[src/rtl/line_burst_adapter.sv]
// line_burst_adapter: converts one cache-line read/write request into a burst
// of s_line/s_burst memory beats (beat 0 first, beat k = line bits of slot k).
// Optional build macro LINE_BURST_ALIGN_EN forces address_o[4:0] to zero.
//
// state | meaning
// IDLE  | waiting for read_i/write_i; read_i has priority
// READ  | read_o high, one beat stored per resp_i
// WRITE | write_o high, burst_o shows current slot, advances per resp_i
// DONE  | resp_o high for one cycle, requests ignored
module line_burst_adapter #(
    parameter int s_line  = 256,
    parameter int s_burst = 64
) (
    input  logic               clk,
    input  logic               rst,
    input  logic [s_line-1:0]  line_i,
    output logic [s_line-1:0]  line_o,
    input  logic [31:0]        address_i,
    input  logic               read_i,
    input  logic               write_i,
    output logic               resp_o,
    input  logic [s_burst-1:0] burst_i,
    output logic [s_burst-1:0] burst_o,
    output logic [31:0]        address_o,
    output logic               read_o,
    output logic               write_o,
    input  logic               resp_i
);

    localparam int N_BEATS = s_line / s_burst;
    localparam int CW      = (N_BEATS > 1) ? $clog2(N_BEATS) : 1;
    localparam logic [CW-1:0] LAST_BEAT = CW'(N_BEATS - 1);

    typedef enum logic [1:0] {
        IDLE  = 2'd0,
        READ  = 2'd1,
        WRITE = 2'd2,
        DONE  = 2'd3
    } state_t;

    state_t             r_state;
    logic [CW-1:0]      r_cnt;
    logic [s_line-1:0]  r_rline;
    logic [s_line-1:0]  r_wline;
    logic [31:0]        r_addr;
    logic               r_read;
    logic               r_write;
    logic               r_resp;
    logic [s_burst-1:0] r_burst;

    logic [31:0]        w_addr_cap;
    logic [CW-1:0]      w_cnt_nxt;
    logic [s_burst-1:0] w_next_beat;

`ifdef LINE_BURST_ALIGN_EN
    assign w_addr_cap = {address_i[31:5], 5'b0};
`else
    assign w_addr_cap = address_i;
`endif

    assign w_cnt_nxt   = r_cnt + 1'b1;
    assign w_next_beat = r_wline[int'(w_cnt_nxt)*s_burst +: s_burst];

    // Sequencer: state, beat counter, line buffers and all registered outputs.
    always_ff @(posedge clk or posedge rst) begin
        if (rst) begin
            r_state <= IDLE;
            r_cnt   <= '0;
            r_rline <= '0;
            r_wline <= '0;
            r_addr  <= '0;
            r_read  <= 1'b0;
            r_write <= 1'b0;
            r_resp  <= 1'b0;
            r_burst <= '0;
        end else begin
            case (r_state)
                IDLE: begin
                    r_cnt <= '0;
                    if (read_i) begin
                        r_addr  <= w_addr_cap;
                        r_read  <= 1'b1;
                        r_state <= READ;
                    end else if (write_i) begin
                        r_addr  <= w_addr_cap;
                        r_wline <= line_i;
                        r_burst <= line_i[s_burst-1:0];
                        r_write <= 1'b1;
                        r_state <= WRITE;
                    end
                end
                READ: begin
                    if (resp_i) begin
                        r_rline[int'(r_cnt)*s_burst +: s_burst] <= burst_i;
                        if (r_cnt == LAST_BEAT) begin
                            r_cnt   <= '0;
                            r_read  <= 1'b0;
                            r_resp  <= 1'b1;
                            r_state <= DONE;
                        end else begin
                            r_cnt <= w_cnt_nxt;
                        end
                    end
                end
                WRITE: begin
                    if (resp_i) begin
                        if (r_cnt == LAST_BEAT) begin
                            r_cnt   <= '0;
                            r_write <= 1'b0;
                            r_resp  <= 1'b1;
                            r_burst <= '0;
                            r_state <= DONE;
                        end else begin
                            r_cnt   <= w_cnt_nxt;
                            r_burst <= w_next_beat;
                        end
                    end
                end
                DONE: begin
                    r_resp  <= 1'b0;
                    r_state <= IDLE;
                end
                default: begin
                    r_state <= IDLE;
                end
            endcase
        end
    end

    assign line_o    = r_rline;
    assign address_o = r_addr;
    assign read_o    = r_read;
    assign write_o   = r_write;
    assign resp_o    = r_resp;
    assign burst_o   = r_burst;

endmodule

[config.mk]
export PLATFORM = ihp-sg13g2
export DESIGN_NAME = line_burst_adapter
export DESIGN_NICKNAME = d
export VERILOG_FILES = /design/src/rtl/line_burst_adapter.sv
export SDC_FILE = /design/constraint.sdc
export NUM_CORES = 1
export LEC_CHECK = 0
export BUFFER_PORTS_ARGS = -buffer_cell sg13g2_buf_2
export CORE_MARGIN = 20
export CORE_UTILIZATION = 35
export CTS_BUF_LIST = sg13g2_buf_4 sg13g2_buf_8
export DETAILED_ROUTE_END_ITERATION = 6
export MAX_ROUTING_LAYER = Metal4
export PLACE_DENSITY = 0.62
export SLEW_MARGIN = 25
export SYNTH_ARGS = -nofsm -noshare
export SYNTH_HDL_FRONTEND = slang
export SYNTH_SLANG_ARGS = --single-unit
export TNS_END_PERCENT = 5
[constraint.sdc]
create_clock -name clk -period 22.7 [get_ports clk]
set_input_delay 4.54 -clock clk [delete_from_list [all_inputs] [get_ports clk]]
set_output_delay 4.54 -clock clk [all_outputs]
set_load 0.02 [all_outputs]
==> results of run 1 <==
-- per-stage QoR --
step | instance area, um^2 | instances | hold WS [ns]
floorplan | 42940 | 1504 | 0.2988
global placement | 48470 | 2333 | 0.2878
detailed placement | 48470 | 2333 | 0.2994
CTS | 50790 | 2434 | 0.3100
global route | 50790 | 2434 | 0.3186
finish | 50790 | 2434 | 0.3099
-- path summary, 6_finish.rpt --
path / slack, ns / endpoint / startpoint
min reg2reg: 0.31 / burst_o[8]$_DFFE_PP0P_ / burst_o[8]$_DFFE_PP0P_
min: 0.31 / burst_o[8]$_DFFE_PP0P_ / burst_o[8]$_DFFE_PP0P_
max in group clk: 16.26 / line_o[70]$_DFFE_PP0P_ / resp_i
max reg2reg: 20.14 / line_o[70]$_DFFE_PP0P_ / r_state[0]$_DFFE_PP0P_
max: 15.96 / address_o[21]$_DFFE_PP0P_ / rst
min in group asynchronous: 4.48 / line_o[102]$_DFFE_PP0P_ / rst
-- worst max-delay path: cells and delay by family --
family	cells	cell delay (ns)
buffers and inverters	12	2.37
-- power by group through the flow --
| stage | combinational, mW | clock, mW | sequential (mW) |
|---|---|---|---|
| 6_report | 1.06 | 0.568 | 2.15 |
| 4_1_cts | 1.07 | 0.571 | 2.16 |
| 5_1_grt | 1.14 | 0.605 | 2.19 |
| 2_1_floorplan | 0.561 | 0 | 2.33 |
| 3_5_place_dp | 1.07 | 0 | 2.16 |
| 3_3_place_gp | 1.06 | 0 | 2.16 |
-- state kept, by name (all words and copies together) (netlist names) --
name and cells:
address_o 32, resp_o 1, burst_o 64, write_o 1, r_state 2, read_o 1
r_wline 192, r_cnt 2, line_o 256
-- per-layer routing --
layer,vias up,track usage,share of wire
Metal4,0,0.0009020,0.0083
Metal2,7240,0.1938,0.48
Metal5,-,-,0
Metal1,7740,-,-
Metal3,99,0.1653,0.51
-- final cells by class --
cell class / count / area [um^2]
clock buffer: 97 / 2288
clock inverter: 4 / 30.84
fill: 6942 / 69580
inverter: 6 / 34.47
multi-input combinational: 834 / 13310
sequential: 551 / 26990
timing repair buffer: 942 / 8127
-- kinds of logic (layout without fill, tap and decap cells) --
logic type | Yosys count | count (layout) | share of synthesized area
flops | 551 | 551 | 0.6287
mux | 544 | 544 | 0.2299
simple gates | 153 | 153 | 0.03752
xor+xnor | 1 | 1 | 0.0003381
buf+inv | 119 | 1049 | 0.06127
compound gates | 136 | 136 | 0.04234
-- cell usage in the layout, fill, tap and decap left out --
cell type	n
xnor2_1	1
nor3_1	20
or2_1	1
nor2b_1	4
a21o_1	64
nor2b_2	1
nand3_1	1
inv_4	1
buf_2	711
inv_1	6
nand2b_1	2
nand2_2	1
mux2_1	544
nor3_2	48
buf_8	97
nor2_1	68
a221oi_1	64
dfrbpq_1	551
nand2_1	5
o21ai_1	5
inv_2	3
buf_1	231
and2_1	1
a22oi_1	2
a21oi_1	1
nor2_2	1
==> key figures, run 1 <==
Detailed routing
  • Vias/cell: 6.195
  • Post-route ant nets: 0
  • Metal4 wire len: 901 um
  • Detailed Route WL: 108000 um
  • WL per Instance: 44.39 um
  • WL Metal3: 55210 um
  • Vias: 15080
  • Post-route DRC: 0
  • Metal2 Wirelength: 51930 um
  • Pre-antenna DRT Iters: 4
  • DR iter-0 viols: 618

Clocking
  • Clock Pin Slew Worst Setup and Hold Paths: 0.03 ns
  • CTS buffer count: 87
  • Clock Path Buffers: 3
  • Clock Sinks: 551
  • Setup bufs post-CTS: 0
  • Htree depth: 4
  • Post_cts resized: 0
  • Worst-skew pair later-pin latency: 0.38 ns
  • CTS Root Cell: buf_8
  • TritonCTS clock tree: done
  • Cts hold-fix bufs: 0

Power
  • Cell Pwr Density: 74.56 mW/mm^2
  • Power Total: 3.787 mW
  • Pleak: 4725 nW
  • Flop pwr share: 0.569
  • NetSw: 966.9 uW
  • Clock Power Share: 0.150
  • Internal power: 2.815 mW
  • Peak supply drop: 0.8856 mV
  • Sw Share: 0.2553
  • Combinational share of power: 0.281

Floorplan
  • Die Span Y: 390.3 um
  • Cell Rows: 91
  • Top Ports: 712
  • Die area: 0.1523 mm^2
  • Well Taps: 0
  • Die X: 390.3 um
  • Core Region: 0.1204 mm^2
  • Initial Util: 0.3567

STA
  • RSZ-0062 raised after global routing: false
  • Fmax: 148.4 MHz
  • Final worst-path cycle share: 0.2968
  • Total Neg Setup Slack: 0 ns
  • Final Max Tran Viols: 0
  • Worst Clk Skew: 0.01151 ns
  • Max-fanout violation count: 1
  • Slew headroom: 0.8006
  • Final setup fails: 0
  • Fin. Hold Viols: 0
  • Final critical-path required period: 6.738 ns
  • Worst Slack Setup Final: 15.96 ns
  • Slew @ Worst Pin: 0.4999 ns

Cells and area
  • Final nets: 2779
  • Diode count: 0
  • Share of post-route cells with drive strength above 1: 0.3546
  • Final Util: 0.4219
  • Synth-to-Final Area Change: 18.28%

Worst hold path
  • Hold Path Cell Cnt: 1
  • Hold WC Path Type: reg2reg

Synth
  • Top post-synthesis cells by count: dfrbpq_1, mux2_1, nor2_1
  • YS warnings: 1
  • Post-synthesis cell type count: 27
  • Syn_area_per_cell: 28.55 um^2
  • Syn Inst Count: 1504
  • Cell area after synthesis: 0.04294 mm^2
  • Register area share after synthesis: 0.6287
  • Largest cells by area after synthesis: dfrbpq_1, mux2_1, buf_8
  • Count leader, synth: dfrbpq_1
  • Primary FF master, synth: dfrbpq_1
  • Share of the synthesized area in the top cell type: 0.6287
  • Syn_nets: 1861
  • #FFs+latches synth: 551
  • Cell taking the most area after synthesis: dfrbpq_1

Setup path
  • Startpoint Class: input port
  • CP Cell Sequence: buf_2 > inv_1 > buf_1 > buf_1 > buf_1 > buf_1 > buf_1 > buf_1 > buf_1 > buf_1 > buf_1 > buf_1
  • Critical Path AT: 6.93 ns
  • R2R cell count: 9
  • WP data required: 22.89 ns
  • CP Class: in2async
  • Largest stage delay on the critical path: 0.24 ns
  • Worst Path Max Fanout: 8
  • Most frequent CP cell: buf_1
  • Slowest cell on crit path: buf_1
  • CP Capture Type: asynchronous set/reset pin

Place
  • Hpwl dp: 89470 um
  • RePlAce Congestion: 0.8251
  • DP Worst Slack: 15.56 ns
  • Input/output buffers: 711

Run status
  • Failing checks: fanout limit
  • Status: finished with violations

Run
  • Max Cap Viol: 0

Global routing
  • Overall Global Routing Usage: 0.1235
  • Gr ovfl total: 0
  • Pin count of the biggest net entering global routing: 17
  • First-pass GRT wire length: 152300 um
  • Initial antenna violation count: 0
  • Vias in the first global route: 17240
Power figures use the tool's default switching activity.
==> run 2: changes to the inputs <==
- PLACE_DENSITY: 0.62 -> 0.64
- clock period: 22.7 -> 5.9 ns (I/O delays scaled with it)
==> key figures, run 2 (synthesis results as in run 1) <==
Run status
  • Status: finished with violations
  • Failing checks: fanout limit

Floorplan
  • Core Region: 0.1204 mm^2 (unchanged)
  • Die area: 0.1523 mm^2 (unchanged)
  • Cell Rows: 91 (unchanged)
  • Die X: 390.3 um (unchanged)
  • Die Span Y: 390.3 um (unchanged)
  • Initial Util: 0.3567 (unchanged)
  • Well Taps: 0 (unchanged)
  • Top Ports: 712 (unchanged)

STA
  • Total Neg Setup Slack: 0 ns (unchanged)
  • Final critical-path required period: 2.620 ns
  • Final worst-path cycle share: 0.4441
  • Fin. Hold Viols: 0 (unchanged)
  • Fmax: 381.6 MHz
  • Worst Slack Setup Final: 3.280 ns (-12.68 ns)
  • Slew @ Worst Pin: 0.5394 ns (+0.03946 ns)
  • RSZ-0062 raised after global routing: false
  • WHS: 0.3102 ns (+0.0002190 ns)
  • Max-fanout violation count: 1 (unchanged)
  • Worst Clk Skew: 0.01206 ns (+0.0005535 ns)
  • Final setup fails: 0 (unchanged)
  • Final Max Tran Viols: 0 (unchanged)
  • Slew headroom: 0.7849 (-0.01574)

Cells and area
  • Commonest non-fill, non-tap cell in the layout: buf_2
  • Largest register FFs: 256 (unchanged)
  • Final nets: 2775 (-0.14%)
  • Synth-to-Final Area Change: 18.23% (about the same)
  • Diode count: 0 (unchanged)
  • Commonest cells after routing, fill and taps aside: buf_2, dfrbpq_1, mux2_1
  • Share of post-route cells with drive strength above 1: 0.3561 (+0.001553)

Setup path
  • Critical Path AT: 2.87 ns (-4.06 ns)
  • CP Class: in2reg
  • WP data required: 6.15 ns (-16.74 ns)
  • Startpoint Class: input port
  • Worst Path Max Fanout: 8 (unchanged)
  • CP Capture Type: register

Clocking
  • Clock Path Buffers: 3 (unchanged)
  • Worst-skew pair later-pin latency: 0.38 ns (about the same)
  • TritonCTS clock tree: done
  • Htree depth: 4 (unchanged)
  • Cts hold-fix bufs: 0 (unchanged)
  • Clock Sinks: 551 (unchanged)
  • CTS Root Cell: buf_8
  • CTS buffer count: 87 (unchanged)
  • Clock Pin Slew Worst Setup and Hold Paths: 0.03 ns (about the same)
  • Setup bufs post-CTS: 0 (unchanged)
  • Post_cts resized: 0 (unchanged)

Global routing
  • Vias in the first global route: 17520 (+1.6%)
  • Gr ovfl total: 0 (unchanged)
  • Pin count of the biggest net entering global routing: 17 (unchanged)
  • Overall Global Routing Usage: 0.1245 (+0.001001)
  • First-pass GRT wire length: 154200 um (+1.3%)
  • Initial antenna violation count: 0 (unchanged)

Power
  • Pleak: 4729 nW (about the same)
  • Power Total: 14.58 mW (+290%)
  • Cell Pwr Density: 287.2 mW/mm^2 (+290%)
  • Peak supply drop: 4.237 mV (+380%)

Detailed routing
  • Post-route DRC: 0 (unchanged)
  • WL per Instance: 44.84 um (+1.0%)
  • DR iter-0 viols: 702 (+14%)
  • Vias: 15370 (+2.0%)
  • Post-route ant nets: 0 (unchanged)
  • Vias/cell: 6.329 (+2.2%)
  • Pre-antenna DRT Iters: 5 (+1)
  • Detailed Route WL: 108900 um (+0.80%)

Worst hold path
  • Hold WC Path Type: reg2reg

Place
  • Input/output buffers: 711 (unchanged)
  • DP Worst Slack: 2.823 ns (-12.74 ns)
  • Hpwl dp: 89770 um (+0.34%)
  • RePlAce Congestion: 0.8402 (+1.8%)

Run
  • Max Cap Viol: 0 (unchanged)
## run 2: changes by cell type in the layout (fill, tap and decap cells not counted), sizes merged
| cell | before | now |
|---|---|---|
| buf | 1039 | 1035 |
| inv | 10 | 9 |
## run 2: cell type report
class	count	area (um^2)
Multi-Input combinational cell	834	13310
Clock inverter	3	30.84
Fill cell	6905	69600
Sequential cell	551	26990
Inverter	6	39.92
Clock buffer	97	2288
Timing Repair Buffer	938	8101
## run 2: worst max-delay path: stages
cell and delay [ns]:
buf_2 0.09, nand2_1 0.11, nor3_2 0.30, buf_2 0.25
buf_1 0.24, buf_1 0.27, buf_1 0.22, mux2_1 0.20
## run 2: stage by stage
step | cells | util | area [um^2]
after floorplan | 1504 | - | 42940
after global placement | 2329 | 0.4025 | 48450
after detailed placement | 2329 | 0.4025 | 48450
after CTS | 2429 | 0.4218 | 50770
after global routing | 2429 | 0.4218 | 50770
final | 2429 | 0.4218 | 50770
## run 2: power by group
part / total, mW / switching, mW / internal [mW]
combinational: 4.10 / 2.07 / 2.03
sequential: 8.29 / 0.706 / 7.59
clock: 2.19 / 0.973 / 1.21
total: 14.6 / 3.75 / 10.8
## run 2: worst paths after layout
| check | from | end | slack (ns) | cells after the start |
|---|---|---|---|---|
| min in group asynchronous | rst | r_wline[246]$_DFFE_PP0P_ | 1.04 | 2 |
| setup reg to reg | r_cnt[1]$_DFFE_PP0P_ | burst_o[51]$_DFFE_PP0P_ | 3.60 | 9 |
| hold / removal | read_o$_DFFE_PP0P_ | read_o$_DFFE_PP0P_ | 0.31 | 2 |
| setup / recovery | resp_i | line_o[4]$_DFFE_PP0P_ | 3.28 | 8 |
| max in group asynchronous | rst | line_o[140]$_DFFE_PP0P_ | 3.47 | 8 |
| hold reg to reg | read_o$_DFFE_PP0P_ | read_o$_DFFE_PP0P_ | 0.31 | 2 |
## run 2: metal layers
metal / vias up / global-route usage / share of wire / wire length [um]
Metal5: - / - / 0 / 0
Metal3: 147 / 0.1696 / 0.52 / 56800
Metal4: 0 / 0.001995 / 0.012 / 1344
Metal2: 7480 / 0.1906 / 0.47 / 50770
Metal1: 7747 / - / - / -
==> run 3: changes to the inputs <==
- clock period: 5.9 -> 2.3 ns (I/O delays scaled with it)
==> key figures, run 3 (synthesis results as in run 1) <==
Detailed routing
  • Post-route DRC: 0 (unchanged)
  • DR iter-0 viols: 706 (+0.57%)
  • WL per Instance: 44.53 um (-0.69%)
  • Post-route ant nets: 0 (unchanged)
  • Pre-antenna DRT Iters: 5 (unchanged)
  • Highest routed layer: Metal4
  • WL Metal3: 57180 um (+0.67%)
  • Vias/cell: 6.227 (-1.6%)
  • Metal2 Wirelength: 52000 um (+2.4%)
  • Detailed Route WL: 110200 um (+1.2%)
  • Metal4 wire len: 1065 um (-21%)
  • Vias: 15420 (+0.29%)

STA
  • Worst Clk Skew: 0.01420 ns (+0.002139 ns)
  • RSZ-0062 raised after global routing: false
  • Fmax: 518.3 MHz
  • Final worst-path cycle share: 0.8389
  • Slew @ Worst Pin: 0.4859 ns (-0.05353 ns)
  • Final setup fails: 0 (unchanged)
  • Final critical-path required period: 1.930 ns
  • Max-fanout violation count: 1 (unchanged)
  • Fin. Hold Viols: 0 (unchanged)
  • Final Max Tran Viols: 0 (unchanged)
  • Slew headroom: 0.8062 (+0.02135)
  • Total Neg Setup Slack: 0 ns (unchanged)
  • Worst Slack Setup Final: 0.3705 ns (-2.909 ns)

Power
  • Power Total: 37.57 mW (+160%)
  • Peak supply drop: 9.199 mV (+120%)
  • Pleak: 4699 nW (-0.65%)
  • Cell Pwr Density: 730.6 mW/mm^2 (+150%)

Global routing
  • Overall Global Routing Usage: 0.1262 (+0.001673)
  • Initial antenna violation count: 0 (unchanged)
  • First-pass GRT wire length: 155600 um (+0.89%)
  • Pin count of the biggest net entering global routing: 17 (unchanged)
  • Vias in the first global route: 17680 (+0.91%)
  • Gr ovfl total: 0 (unchanged)

Setup path
  • R2R Path Start: r_state[1]$_DFFE_PP0P_
  • CP Capture Type: register
  • Startpoint Class: register
  • Worst Path Max Fanout: 8 (unchanged)
  • Critical Path AT: 2.19 ns (-0.68 ns)
  • R2R cell count: 7 (-2)
  • WP data required: 2.56 ns (-3.59 ns)
  • Reg2reg setup slack: 0.37 ns (-3.23 ns)
  • CP Launch Point: r_state[1]$_DFFE_PP0P_
  • CP Class: reg2reg
  • Worst r2r dst: burst_o[57]$_DFFE_PP0P_

Clocking
  • Htree depth: 4 (unchanged)
  • Clock Sinks: 551 (unchanged)
  • CTS buffer count: 87 (unchanged)
  • Post_cts resized: 0 (unchanged)
  • Cts hold-fix bufs: 0 (unchanged)
  • Worst-skew pair later-pin latency: 0.38 ns (about the same)
  • Clock Path Buffers: 3 (unchanged)
  • Setup bufs post-CTS: 0 (unchanged)
  • Clock Pin Slew Worst Setup and Hold Paths: 0.04 ns (about the same)
  • TritonCTS clock tree: done
  • CTS Root Cell: buf_8

Cells and area
  • Largest register FFs: 256 (unchanged)
  • Fillcell total: 6894 (-0.16%)
  • Final nets: 2820 (+1.6%)
  • Commonest cells after routing, fill and taps aside: buf_2, dfrbpq_1, mux2_1
  • Multi-input gate area: 0.01331 mm^2 (unchanged)
  • Commonest non-fill, non-tap cell in the layout: buf_2
  • Diode count: 0 (unchanged)
  • FF+latch area: 0.02699 mm^2 (unchanged)
  • Synth-to-Final Area Change: 19.76%
  • Share of post-route cells with drive strength above 1: 0.3716 (+0.01545)

Worst hold path
  • WHS Endpoint: r_wline[67]$_DFFE_PP0P_
  • Worst hold start: line_i[67]
  • Hold WC Path Type: in2reg
  • Hold Path Cell Cnt: 2 (unchanged)

Run status
  • Failing checks: fanout limit
  • Status: finished with violations

Floorplan
  • Die X: 390.3 um (unchanged)
  • Cell Rows: 91 (unchanged)
  • Well Taps: 0 (unchanged)
  • Core Region: 0.1204 mm^2 (unchanged)
  • Die area: 0.1523 mm^2 (unchanged)
  • Initial Util: 0.3567 (unchanged)
  • Top Ports: 712 (unchanged)
  • Die Span Y: 390.3 um (unchanged)

Run
  • Max Cap Viol: 0 (unchanged)

Place
  • DP Worst Slack: 0.2969 ns (-2.527 ns)
  • RePlAce Congestion: 0.8436 (+0.40%)
  • Input/output buffers: 711 (unchanged)
  • Hpwl dp: 90990 um (+1.4%)
run 3: cell type report:
| cell class | count | share of cell area |
|---|---|---|
| repair buffers | 983 | 0.1698 |
| multi-input cells | 834 | 0.2589 |
| clock buffers | 98 | 0.04495 |
| clock inverters | 4 | 0.0004940 |
| flip-flops and latches | 551 | 0.5249 |
| inverters | 6 | 0.0009174 |
run 3: critical path: stages, from the launching register on:
cell	delay, ns
dfrbpq_1	0.26
buf_1	0.29
nand2b_1	0.41
buf_1	0.26
buf_1	0.19
a221oi_1	0.20
nor3_2	0.08
a21o_1	0.11
run 3: per-layer routing:
metal | track usage | vias up
Metal4 | 0.0009293 | 0
Metal5 | - | -
Metal1 | - | 7841
Metal3 | 0.1719 | 149
Metal2 | 0.1943 | 7428
run 3: how the worst max path moves through the flow:
stage / depth (start not counted) / to
floorplan: 1 / address_o[0]$_DFFE_PP0P_
global placement: 7 / burst_o[9]$_DFFE_PP0P_
detailed placement: 8 / burst_o[9]$_DFFE_PP0P_
CTS: 8 / burst_o[9]$_DFFE_PP0P_
global route: 7 / burst_o[57]$_DFFE_PP0P_
finish: 7 / burst_o[57]$_DFFE_PP0P_
run 3: stage by stage:
stage | utilization | std cells | hold slack, ns | area (um^2)
CTS | 0.4272 | 2476 | 0.2088 | 51420
detailed placement | 0.4078 | 2374 | 0.2972 | 49090
global placement | 0.4078 | 2373 | 0.2888 | 49080
global route | 0.4272 | 2476 | 0.1880 | 51420
finish | 0.4272 | 2476 | 0.2715 | 51420
floorplan | - | 1504 | 0.2988 | 42950
run 3: power by group:
group	internal [mW]	switching, mW
combinational	5.36	5.27
clock	3.14	2.46
sequential	19.5	1.87
